`src/rtl/edge_event_arbiter.sv`:
```
`default_nettype none
// ============================================================================
// Module   : edge_event_arbiter
// Summary  : Synchronises NCH async inputs, qualifies rise/fall edges per
//            channel mode, holds one pending event per channel and shares a
//            single valid/ready event port through a round-robin arbiter.
// Revision : 1.0 - initial release
// ============================================================================
module edge_event_arbiter #(
  parameter int NCH   = 4,
  parameter int IDX_W = 2
) (
  input  logic             clk,
  input  logic             rst,
  input  logic [NCH-1:0]   data_in,
  input  logic [2*NCH-1:0] cfg_mode,
  output logic             evt_valid,
  input  logic             evt_ready,
  output logic [IDX_W-1:0] evt_ch,
  output logic             evt_type,
  output logic [NCH-1:0]   overflow,
  input  logic             ovf_clr
);

  typedef enum logic [0:0] {
    S_IDLE = 1'b0,
    S_HOLD = 1'b1
  } state_t;

  state_t r_state;
  state_t w_state_nxt;

  logic [NCH-1:0]   r_s1;
  logic [NCH-1:0]   r_s2;
  logic [NCH-1:0]   r_s3;
  logic [NCH-1:0]   r_pend;
  logic [NCH-1:0]   r_ptype;
  logic [NCH-1:0]   r_overflow;
  logic [IDX_W-1:0] r_last;
  logic [IDX_W-1:0] r_evt_ch;
  logic             r_evt_type;

  logic [NCH-1:0]   w_rise;
  logic [NCH-1:0]   w_fall;
  logic [NCH-1:0]   w_qual;
  logic [NCH-1:0]   w_en;
  logic [NCH-1:0]   w_req;
  logic [NCH-1:0]   w_drop;
  logic [NCH-1:0]   w_grant_vec;
  logic [IDX_W-1:0] w_cand;
  logic [IDX_W-1:0] w_idx;
  logic             w_found;
  logic             w_take;
  logic             w_grant;

  generate
    for (genvar i = 0; i < NCH; i++) begin : g_ch
      assign w_rise[i] = r_s2[i] & ~r_s3[i];
      assign w_fall[i] = ~r_s2[i] & r_s3[i];
      assign w_en[i]   = |cfg_mode[2*i +: 2];
      assign w_qual[i] = (cfg_mode[2*i] & w_rise[i]) | (cfg_mode[2*i+1] & w_fall[i]);
    end
  endgenerate

  // Disabled channels are masked here so a stale pend can never be granted.
  assign w_req  = r_pend & w_en;
  assign w_drop = w_qual & r_pend & ~w_grant_vec;

  always_comb begin
    w_found = 1'b0;
    w_idx   = '0;
    w_cand  = '0;
    for (int k = 1; k <= NCH; k++) begin
      w_cand = IDX_W'((int'(r_last) + k) % NCH);
      if (!w_found && w_req[w_cand]) begin
        w_found = 1'b1;
        w_idx   = w_cand;
      end
    end
  end

  always_comb begin
    w_state_nxt = r_state;
    w_grant_vec = '0;
    w_take      = (r_state == S_IDLE) || evt_ready;
    w_grant     = w_take && w_found;
    if (w_take) begin
      w_state_nxt = w_found ? S_HOLD : S_IDLE;
    end
    if (w_grant) begin
      w_grant_vec[w_idx] = 1'b1;
    end
  end

  always_ff @(posedge clk) begin
    if (rst) begin
      r_state    <= S_IDLE;
      r_s1       <= '0;
      r_s2       <= '0;
      r_s3       <= '0;
      r_pend     <= '0;
      r_ptype    <= '0;
      r_overflow <= '0;
      r_last     <= IDX_W'(NCH - 1);
      r_evt_ch   <= '0;
      r_evt_type <= 1'b0;
    end else begin
      r_state <= w_state_nxt;
      r_s1    <= data_in;
      r_s2    <= r_s1;
      r_s3    <= r_s2;
      if (w_grant) begin
        r_evt_ch   <= w_idx;
        r_evt_type <= r_ptype[w_idx];
        r_last     <= w_idx;
      end
      for (int i = 0; i < NCH; i++) begin
        if (!w_en[i]) begin
          r_pend[i] <= 1'b0;
        end else if (w_qual[i] && (!r_pend[i] || w_grant_vec[i])) begin
          r_pend[i]  <= 1'b1;
          r_ptype[i] <= w_rise[i];
        end else if (w_grant_vec[i]) begin
          r_pend[i] <= 1'b0;
        end
      end
      // A new drop wins over a coincident clear.
      r_overflow <= (r_overflow & ~{NCH{ovf_clr}}) | w_drop;
    end
  end

  assign evt_valid = (r_state == S_HOLD);
  assign evt_ch    = r_evt_ch;
  assign evt_type  = r_evt_type;
  assign overflow  = r_overflow;

endmodule
`default_nettype wire

```
`config.mk`:
```
export PLATFORM = ihp-sg13g2
export DESIGN_NAME = edge_event_arbiter
export DESIGN_NICKNAME = d
export VERILOG_FILES = /design/src/rtl/edge_event_arbiter.sv
export SDC_FILE = /design/constraint.sdc
export NUM_CORES = 1
export LEC_CHECK = 0
export BUFFER_PORTS_ARGS = -buffer_cell sg13g2_buf_1
export CAP_MARGIN = 25
export CORE_UTILIZATION = 56
export DETAILED_ROUTE_END_ITERATION = 6
export PLACE_DENSITY_LB_ADDON = 0.05
export SYNTH_ARGS = -nofsm -noshare
export SYNTH_HDL_FRONTEND = slang
export SYNTH_SLANG_ARGS = --single-unit
```
`constraint.sdc`:
```
create_clock -name clk -period 1.35 [get_ports clk]
set_input_delay 0.135 -clock clk [delete_from_list [all_inputs] [get_ports clk]]
set_output_delay 0.135 -clock clk [all_outputs]
set_load 0.01 [all_outputs]
```
==> After elaboration in Yosys (flattened, before gate mapping) <==
Cells that the tools add are included.
{ "totals": {"register_bits": 30, "in_bits": 16, "output_inout_bits": 8, "word_cells": 133} }
{ "classes": {"add_sub_neg": 4, "n_lt_le_gt_ge": 6, "n_mux": 30, "bitwise_logic": 40, "reduce_logical": 37} }
{ "op_table": {"columns": ["cell", "count"], "rows": [
  ["$mux W1", 19],
  ["$and A1 B1 Y1", 16],
  ["$and A4 B4 Y4", 4],
  ["$reduce_or A2 Y1", 8],
  ["$lt A2 B3 Y1 const B", 5],
  ["$not A1 Y1", 13],
  ["$bmux W1 S2", 5],
  ["$logic_and A1 B1 Y1", 9],
  ["$mux W2", 4],
  ["$not A4 Y4", 2],
  ["$reduce_and A2 Y1", 4],
  ["$reduce_bool A2 Y1", 4],
  ["$logic_not A1 Y1", 7],
  ["$logic_or A1 B1 Y1", 5],
  ["$add A2 B1 Y2 const B", 2],
  ["$add A2 B2 Y2 const B", 2],
  ["$mux W4", 1],
  ["$or A1 B1 Y1", 4],
  ["$or A4 B4 Y4", 1],
  ["$demux W1 S2", 1],
  ["$ge A2 B1 Y1 const B", 1]
]} }

==> Depth between registers and ports, before layout <==
Gate-level depths: netlist of run 1.
{ "depth": {"depth_word": 22, "depth_mapped": 7, "mapped_depth_nobuf": 6} }

==> Worst setup path after synthesis of run 1 <==
No wires, ideal clock.
{ "synth_path": {"path_type": "in2reg", "start": "input port cfg_mode[2]", "end": "register r_ptype[2]", "setup_time_ps": 122, "arrival_time_ps": 1108, "required_time_ps": 1228, "setup_slack_ps": 121, "stages": 7, "path_buffers": 1, "path_cell_list": "o21ai_1 -> a21oi_1 -> a221oi_1 -> buf_2 -> nand4_1 -> a21oi_2 -> mux2_1"} }
{ "synth_between": {"elab_chain_len": 22, "word_cells_on_any_way": 34, "cone_classes": "2 x order compare; 19 x mux; 1 x bitwise; 12 x reduce/logical"} }
{ "synth_lines": {"columns": ["item", "line_no", "rtl"], "rows": [
  ["start, declared", "16", "input logic [2*NCH-1:0] cfg_mode,"],
  ["$reduce_or A2 Y1 *", "60", "assign w_en[i] = |cfg_mode[2*i +: 2];"],
  ["$and A4 B4 Y4 *", "66", "assign w_req = r_pend & w_en;"],
  ["$bmux W1 S2", "75", "if (!w_found && w_req[w_cand]) begin"],
  ["$mux W1 (not written as such)", "75", null],
  ["$mux W1", "75", null],
  ["$logic_not A1 Y1", "75", null],
  ["$logic_and A1 B1 Y1", "75", null],
  ["$mux W1", "75", null],
  ["[6 not listed]", null, null],
  ["$lt A2 B3 Y1 (not written as such) / $ge A2 B1 Y1 (equally long branches)", "91", "w_grant_vec[w_idx] = 1'b1;"],
  ["$logic_and A1 B1 Y1 (not written as such)", "91", null],
  ["$mux W1 (not written as such)", "91", null],
  ["$demux W1 S2", "91", null],
  ["$mux W4 *", "90", "if (w_grant) begin"],
  ["$logic_or A1 B1 Y1 *", "120", "end else if (w_qual[i] && (!r_pend[i] || w_grant_vec[i])) begin"],
  ["$logic_and A1 B1 Y1 *", "120", null],
  ["$reduce_and A2 Y1 (no source line) *", null, null],
  ["end signal, assigned by index", "122", "r_ptype[i] <= w_rise[i];"],
  ["end, declared", "37", "logic [NCH-1:0] r_ptype;"]
]} }
Mark *: on every way between the ends. The rest lies on a longest branch, timed or not. The select of a mux whose other input is x is not followed.
A chain may end at the register's enable or synchronous reset.

==> Worst setup path in the final report of run 1 <==
{ "layout_path": {"start": "register r_pend[1]", "end": "register r_ptype[2]"} }
{ "layout_between": {"elab_chain_len": 21, "word_cells_on_any_way": 33, "cone_classes": "2 x order compare; 19 x mux; 1 x bitwise; 11 x reduce/logical"} }
{ "layout_lines": {"columns": ["item", "line_no", "rtl"], "rows": [
  ["start, declared", "36", "logic [NCH-1:0] r_pend;"],
  ["start signal, assigned", "101", "r_pend <= '0;"],
  ["start signal, assigned by index", "119", "r_pend[i] <= 1'b0;"],
  ["start signal, assigned by index", "121", "r_pend[i] <= 1'b1;"],
  ["$and A4 B4 Y4 *", "66", null],
  ["$bmux W1 S2", "75", null],
  ["$mux W1 (not written as such)", "75", null],
  ["$mux W1", "75", null],
  ["$logic_not A1 Y1", "75", null],
  ["$logic_and A1 B1 Y1", "75", null],
  ["$mux W1", "75", null],
  ["$logic_not A1 Y1", "75", null],
  ["[5 not listed]", null, null],
  ["$lt A2 B3 Y1 (not written as such) / $ge A2 B1 Y1 (equally long branches)", "91", null],
  ["$logic_and A1 B1 Y1 (not written as such)", "91", null],
  ["$mux W1 (not written as such)", "91", null],
  ["$demux W1 S2", "91", null],
  ["$mux W4 *", "90", null],
  ["$logic_or A1 B1 Y1 *", "120", null],
  ["$logic_and A1 B1 Y1 *", "120", null],
  ["$reduce_and A2 Y1 (no source line) *", null, null]
]} }
Marked as above.

==> results.sh, run 1 <==
export IMPL_routed_via_density=5.55
export IMPL_cell_internal_pwr_w=0.00142
export IMPL_sequentialPowerShare_pct=73.2
export IMPL_setup_worst_path_end="r_ptype[2]"
export IMPL_crit_type="flip-flop to flip-flop"
export IMPL_ys_warn_count=1
export IMPL_power_switching_w=0.000276
export IMPL_syn_inst=152
export IMPL_max_slew_margin_pct=89.7
export IMPL_post_route_period_util_pct=98.4
export IMPL_grt_pass1_wl_mm=7.48
export IMPL_place_port_buffers=23
export IMPL_timing_rr_start="r_pend[1]"
export IMPL_initial_core_util_pct=60.2
export IMPL_cp_data_required_time_ns=1.47
export IMPL_synth_compound_area_share_pct=13.1
export IMPL_grt_antenna_before_repair=0
export IMPL_max_cap_violations=0
export IMPL_num_tap_cells=0
export IMPL_wirelength_routed_mm=4.73
export IMPL_drive_above_1_share_pct=7.89
export IMPL_cp_start_kind="flip-flop"
export IMPL_cp_arrival_ns=1.44
export IMPL_final_setup_tns_ns=0
export IMPL_setup_viol_count_final=0
export IMPL_critPathLaunch="r_pend[1]"
export IMPL_flow_area_growth_from_synthesis_pct=22.0
export IMPL_max_vdd_ir_drop_mv=4.89
export IMPL_critPathCaptureType="flip-flop"
export IMPL_worst_r2r_setup_slack_ns=0.02
export IMPL_largest_net_degree_at_the_start_of_global_routing=9
export IMPL_post_route_min_period_ns=1.33
export IMPL_clk_pin_slew_worst_paths_ns=0.05
export IMPL_insertion_delay_ns=0.23
export IMPL_cts_tree="built"
export IMPL_fanout_violations=0
export IMPL_power_per_cell_area_nw_per_um2=526
export IMPL_achievable_frequency_ghz=0.753
export IMPL_synth_area_leaders="sg13g2_dfrbpq_1 (56%), sg13g2_nor2b_1 (10%), sg13g2_o21ai_1 (5.2%)"
export IMPL_placed_cells_incl_taps=212
export IMPL_route_antenna_remaining_nets=0
export IMPL_route_layer_metal2_wl_mm=2.54
export IMPL_hp_class="input pin to flip-flop"
export IMPL_final_net_count=244
export IMPL_initialDrtViolationCount=122
export IMPL_global_route_overflow_total=0
export IMPL_worst_pin_slew_ns=0.258
export IMPL_p_sw_share_pct=16.3
export IMPL_crit_reg2reg_capture="r_ptype[2]"
export IMPL_root_buffer="sg13g2_buf_2"
export IMPL_synth_area_leader_cell="sg13g2_dfrbpq_1"
export IMPL_cts_max_level=3
export IMPL_die_y_um=104
export IMPL_slew_violations=0
export IMPL_synth_ff_type="sg13g2_dfrbpq_1"
export IMPL_topRoutingLayerUsed="Metal4"
export IMPL_ys_seq_elements=30
export IMPL_synth_xor_area_share_pct=0
export IMPL_clock_skew_final_ns=0.00463
export IMPL_routedWlPerCell_um=20.7
export IMPL_antennaDiodeCount=0
export IMPL_outcome="complete, no violations"
export IMPL_metal3_wirelength_mm=1.89
export IMPL_die_width_um=104
export IMPL_hold_viol_final=0
export IMPL_synth_simple_gate_area_share_pct=24.7
export IMPL_grt_setup_unrepaired="yes"
export IMPL_first_pass_iters=4
export IMPL_synth_cell_types=24
export IMPL_synth_area_um2=2640
export IMPL_hold_depth=2
export IMPL_synth_sequential_area_ratio_pct=55.7
export IMPL_core_area_um2=4380
export IMPL_pwr_share_comb_pct=7.6
export IMPL_leakage_nw=84.3
export IMPL_timing_critical_path_fanout_max=3
export IMPL_die_area_um2=10700
export IMPL_post_route_drc_count=0
export IMPL_cts_inserted_buffers=9
export IMPL_track_usage_pct=6.45
export IMPL_rd_place_congestion=0.475
export IMPL_cts_sinks=30
export IMPL_clkPwrFrac_pct=19.2
export IMPL_synth_comb_area_leader="simple AND/OR/NAND/NOR gates"
export IMPL_synth_avg_cell_area_um2=17.3
export IMPL_layoutNonFillerInstCount=228
export IMPL_io_pins=24
export IMPL_half_perimeter_wire_length_of_the_detailed_placement_result_mm=3.69
export IMPL_vias=1266
export IMPL_ctsHoldBuffers=0
export IMPL_synth_mux_area_fraction_pct=4.13
export IMPL_yosys_area_top_type_share_pct=55.7
export IMPL_detailroute_wirelength_metal4_um=305
export IMPL_placement_stage_worst_setup_slack_ns=-0.0312
export IMPL_grt_pass1_vias=1235
export IMPL_postLayoutSetupSlackWorst_ns=0.0221
export IMPL_core_rowCount=17
export IMPL_clockBufferDepth=2
export IMPL_r2r_cells=8
## cell usage after synthesis (4+ instances only)
cell type	number
sg13g2_dfrbpq_1	30
sg13g2_nor2b_1	29
sg13g2_o21ai_1	15
sg13g2_a21oi_1	12
sg13g2_nor2_1	9
sg13g2_mux2_1	6
sg13g2_nand2_1	6
sg13g2_nand2b_1	5
sg13g2_or2_1	5
sg13g2_a22oi_1	4
sg13g2_buf_1	4
sg13g2_nand3_1	4
sg13g2_nand3b_1	4
## layout by cell type, fill, tap and decap left out, types with 3 or more instances in the layout
cell | synthesis | layout
sg13g2_buf_2 | 1 | 12
sg13g2_nand3b_1 | 4 | 4
sg13g2_o21ai_1 | 15 | 15
sg13g2_nor2_1 | 9 | 8
sg13g2_a21oi_1 | 12 | 12
sg13g2_buf_1 | 4 | 38
sg13g2_nor3_1 | 3 | 3
sg13g2_nor2b_1 | 29 | 29
sg13g2_inv_1 | 3 | 5
sg13g2_dfrbpq_1 | 30 | 29
sg13g2_or2_1 | 5 | 5
sg13g2_nand3_1 | 4 | 4
sg13g2_tiehi | 1 | 30
sg13g2_nand2_1 | 6 | 5
sg13g2_a22oi_1 | 4 | 4
sg13g2_nand2b_1 | 5 | 5
sg13g2_mux2_1 | 6 | 6
## sequential cells by signal, indices dropped and copies added, names as in the netlist
| register | count |
|---|---|
| r_s2 | 4 |
| evt_ch | 2 |
| r_pend | 4 |
| evt_valid | 1 |
| r_last | 2 |
| r_s1 | 4 |
| overflow | 4 |
| r_s3 | 4 |
| r_ptype | 4 |
| evt_type | 1 |
## critical path, stage by stage (launching register included)
cell,delay (ns)
sg13g2_dfrbpq_1,0.20
sg13g2_o21ai_1,0.09
sg13g2_buf_2,0.14
sg13g2_nand2_1,0.05
sg13g2_a221oi_1,0.24
sg13g2_nand4_1,0.14
sg13g2_buf_2,0.12
sg13g2_a21oi_2,0.07
sg13g2_mux2_1,0.16
## routing by layer
layer   up-vias  track usage, %
Metal4        0           0.546
Metal2      540            17.2
Metal5        -               0
Metal3       57            9.23
Metal1      669               -
## worst min path at each step
stage | slack [ns] | startpoint | endpoint
floorplan | 0.23 | data_in[0] | r_s1[0]
global placement | 0.25 | r_s1[3] | r_s2[3]
detailed placement | 0.25 | r_s1[3] | r_s2[3]
CTS | 0.03 | data_in[3] | r_s1[3]
global route | 0.01 | data_in[3] | r_s1[3]
finish | 0.05 | data_in[1] | r_s1[1]
## kinds of logic (layout without fill, tap and decap cells)
group | count (synthesis) | count (layout)
AO/OA/AOI/OAI | 35 | 35
buffers and inverters | 8 | 55
flip-flops | 30 | 30
multiplexers | 6 | 6
other | 1 | 30
AND/OR/NAND/NOR | 72 | 72
## area by class of cell
cell class                      instances  area [um2]
Clock buffer                            9        81.6
Clock inverter                          2        10.9
Fill cell                             212        1160
Inverter                                3        16.3
Multi-Input combinational cell        113        1120
Sequential cell                        30        1470
Tie cell                               30         218
Timing Repair Buffer                   41         303
## through the flow
step | cell area (um2) | hold slack, ns | utilization [%] | power (W)
2_1_floorplan | 2850 | 0.225 | - | 0.00133
3_3_place_gp | 3070 | 0.250 | 70.1 | 0.00137
3_5_place_dp | 3070 | 0.254 | 70.1 | 0.00138
4_1_cts | 3160 | 0.0347 | 72.2 | 0.00170
5_1_grt | 3220 | 0.0131 | 73.4 | 0.00176
6_report | 3220 | 0.0465 | 73.4 | 0.00169
## power groups by stage
stage                     clock (W)  combinational [W]  sequential (W)
after floorplan                   0          0.0000800         0.00125
after global routing       0.000378           0.000142         0.00124
final                      0.000325           0.000128         0.00124
after detailed placement          0           0.000120         0.00126
after CTS                  0.000337           0.000121         0.00124
after global placement            0           0.000117         0.00125
## what timing repair did
item / CTS / global route
setup buffers: 0 / 5
resized for setup: 0 / 5
setup endpoints to repair: 0 / 12
Note: power is estimated with default switching activity, not from simulation.
==> inputs of run 2 (changes only) <==
Clock period 1.35 ns to 1.4 ns, I/O delays scaled along.
==> run 2 against run 1 <==
Critical path depth increased by 1. Flip-flop and latch count unchanged. Critical path type unchanged. Final area fell by 0.56%. Critical endpoint unchanged.
==> results.sh, run 2 (same netlist as run 1, synthesis figures left out) <==
export IMPL_whs_endpoint="r_s1[2]"
export IMPL_layout_core_utilization_pct=73.0
export IMPL_global_route_overflow_total=0
export IMPL_metal3_wirelength_mm=2.00
export IMPL_hold_depth=2
export IMPL_core_rowCount=17
export IMPL_post_route_drc_count=0
export IMPL_crit_reg2reg_capture="r_ptype[2]"
export IMPL_antennaDiodeCount=0
export IMPL_cp_arrival_ns=1.51
export IMPL_cts_max_level=3
export IMPL_hp_class="input pin to flip-flop"
export IMPL_final_hold_slack_ns=0.0439
export IMPL_root_buffer="sg13g2_buf_2"
export IMPL_grt_antenna_before_repair=0
export IMPL_place_port_buffers=23
export IMPL_die_y_um=104
export IMPL_vias=1266
export IMPL_slew_violations=0
export IMPL_mostFrequentLayoutCell="sg13g2_buf_1"
export IMPL_half_perimeter_wire_length_of_the_detailed_placement_result_mm=3.72
export IMPL_route_layer_metal2_wl_mm=2.52
export IMPL_die_width_um=104
export IMPL_grt_pass1_wl_mm=7.57
export IMPL_max_slew_margin_pct=91.0
export IMPL_hold_viol_final=0
export IMPL_drive_above_1_share_pct=7.56
export IMPL_multiInputGateArea_um2=1120
export IMPL_seq_area_um2=1470
export IMPL_post_route_period_util_pct=98.7
export IMPL_grt_pass1_vias=1268
export IMPL_detailroute_wirelength_metal4_um=305
export IMPL_route_antenna_remaining_nets=0
export IMPL_clockBufferDepth=2
export IMPL_die_area_um2=10700
export IMPL_timing_critical_path_fanout_max=4
export IMPL_layout_common_cells="sg13g2_buf_1 (34), sg13g2_dfrbpq_1 (30), sg13g2_tiehi (30), sg13g2_nor2b_1 (29), sg13g2_o21ai_1 (15)"
export IMPL_post_layout_total_power_w=0.00163
export IMPL_critPathCaptureType="flip-flop"
export IMPL_r2r_cells=9
export IMPL_max_vdd_ir_drop_mv=2.84
export IMPL_insertion_delay_ns=0.24
export IMPL_crit_type="flip-flop to flip-flop"
export IMPL_initialDrtViolationCount=95
export IMPL_clock_skew_final_ns=0.00560
export IMPL_leakage_nw=86.3
export IMPL_fanout_violations=0
export IMPL_routedWlPerCell_um=21.5
export IMPL_setup_viol_count_final=0
export IMPL_cp_start_kind="flip-flop"
export IMPL_cts_inserted_buffers=9
export IMPL_number_of_fill_cells=215
export IMPL_routed_via_density=5.63
export IMPL_io_pins=24
export IMPL_rd_place_congestion=0.473
export IMPL_outcome="complete, no violations"
export IMPL_max_cap_violations=0
export IMPL_flow_area_growth_from_synthesis_pct=21.3
export IMPL_core_area_um2=4380
export IMPL_final_setup_tns_ns=0
export IMPL_achievable_frequency_ghz=0.724
export IMPL_worst_r2r_setup_slack_ns=0.02
export IMPL_post_route_min_period_ns=1.38
export IMPL_power_per_cell_area_nw_per_um2=511
export IMPL_timing_rr_start="r_pend[1]"
export IMPL_ctsHoldBuffers=0
export IMPL_final_net_count=241
export IMPL_wirelength_routed_mm=4.83
export IMPL_track_usage_pct=6.69
export IMPL_cts_tree="built"
export IMPL_num_tap_cells=0
export IMPL_initial_core_util_pct=60.2
export IMPL_clk_pin_slew_worst_paths_ns=0.05
export IMPL_worst_pin_slew_ns=0.225
export IMPL_first_pass_iters=4
export IMPL_cts_sinks=30
export IMPL_worst_hold_start="data_in[2]"
export IMPL_largest_net_degree_at_the_start_of_global_routing=9
export IMPL_cp_data_required_time_ns=1.52
[run 2: repair_timing]
action	4_1_cts	5_1_grt
gates cloned	0	0
setup endpoints to repair	1	14
setup buffers	1	4
resized for setup	0	5
pin swaps	1	4
[run 2: power breakdown]
part | switching, W | internal (W) | total [W]
registers | 0.0000128 | 0.00118 | 0.00120
clock network | 0.000186 | 0.000130 | 0.000316
logic | 0.0000724 | 0.0000508 | 0.000123
[run 2: area by class of cell]
type / instances / share of cell area (%)
clock buffer: 9 / 2.55
clock inverter: 2 / 0.340
inverter: 3 / 0.510
multi-input combinational: 113 / 35.0
sequential: 30 / 45.9
tie: 30 / 6.81
timing repair buffer: 38 / 8.85
[run 2: per-stage QoR]
step / cell area [um2] / setup slack (ns) / cells
detailed placement: 3050 / -0.0494 / 209
global placement: 3050 / 0.00987 / 209
global route: 3200 / -0.0663 / 225
finish: 3200 / 0.0182 / 225
floorplan: 2850 / 0.166 / 181
CTS: 3150 / 0.0268 / 221
[run 2: how the worst max path moves through the flow]
stage | startpoint | end | slack, ns | cells past startpoint
2_1_floorplan | cfg_mode[2] | r_ptype[2] | 0.17 | 7
3_3_place_gp | cfg_mode[2] | r_ptype[1] | 0.01 | 8
3_5_place_dp | cfg_mode[2] | r_ptype[2] | -0.05 | 8
4_1_cts | r_pend[1] | r_ptype[0] | 0.03 | 8
5_1_grt | r_pend[3] | r_ptype[2] | -0.07 | 9
6_report | r_pend[1] | r_ptype[2] | 0.02 | 9
[run 2: critical path: stages, from the launching register on]
cell and delay (ns):
sg13g2_dfrbpq_1 0.21, sg13g2_o21ai_1 0.08, sg13g2_buf_2 0.14, sg13g2_nand2_1 0.07
sg13g2_a221oi_1 0.17, sg13g2_buf_2 0.13, sg13g2_nand4_1 0.10, sg13g2_buf_2 0.12
sg13g2_a21oi_2 0.08, sg13g2_mux2_1 0.16
[run 2: per-layer routing]
layer	share of wire, %	global-route usage (%)	up-vias
Metal5	0	0	-
Metal3	41	10.0	58
Metal1	-	-	665
Metal2	52	17.5	543
Metal4	6.3	0.228	0
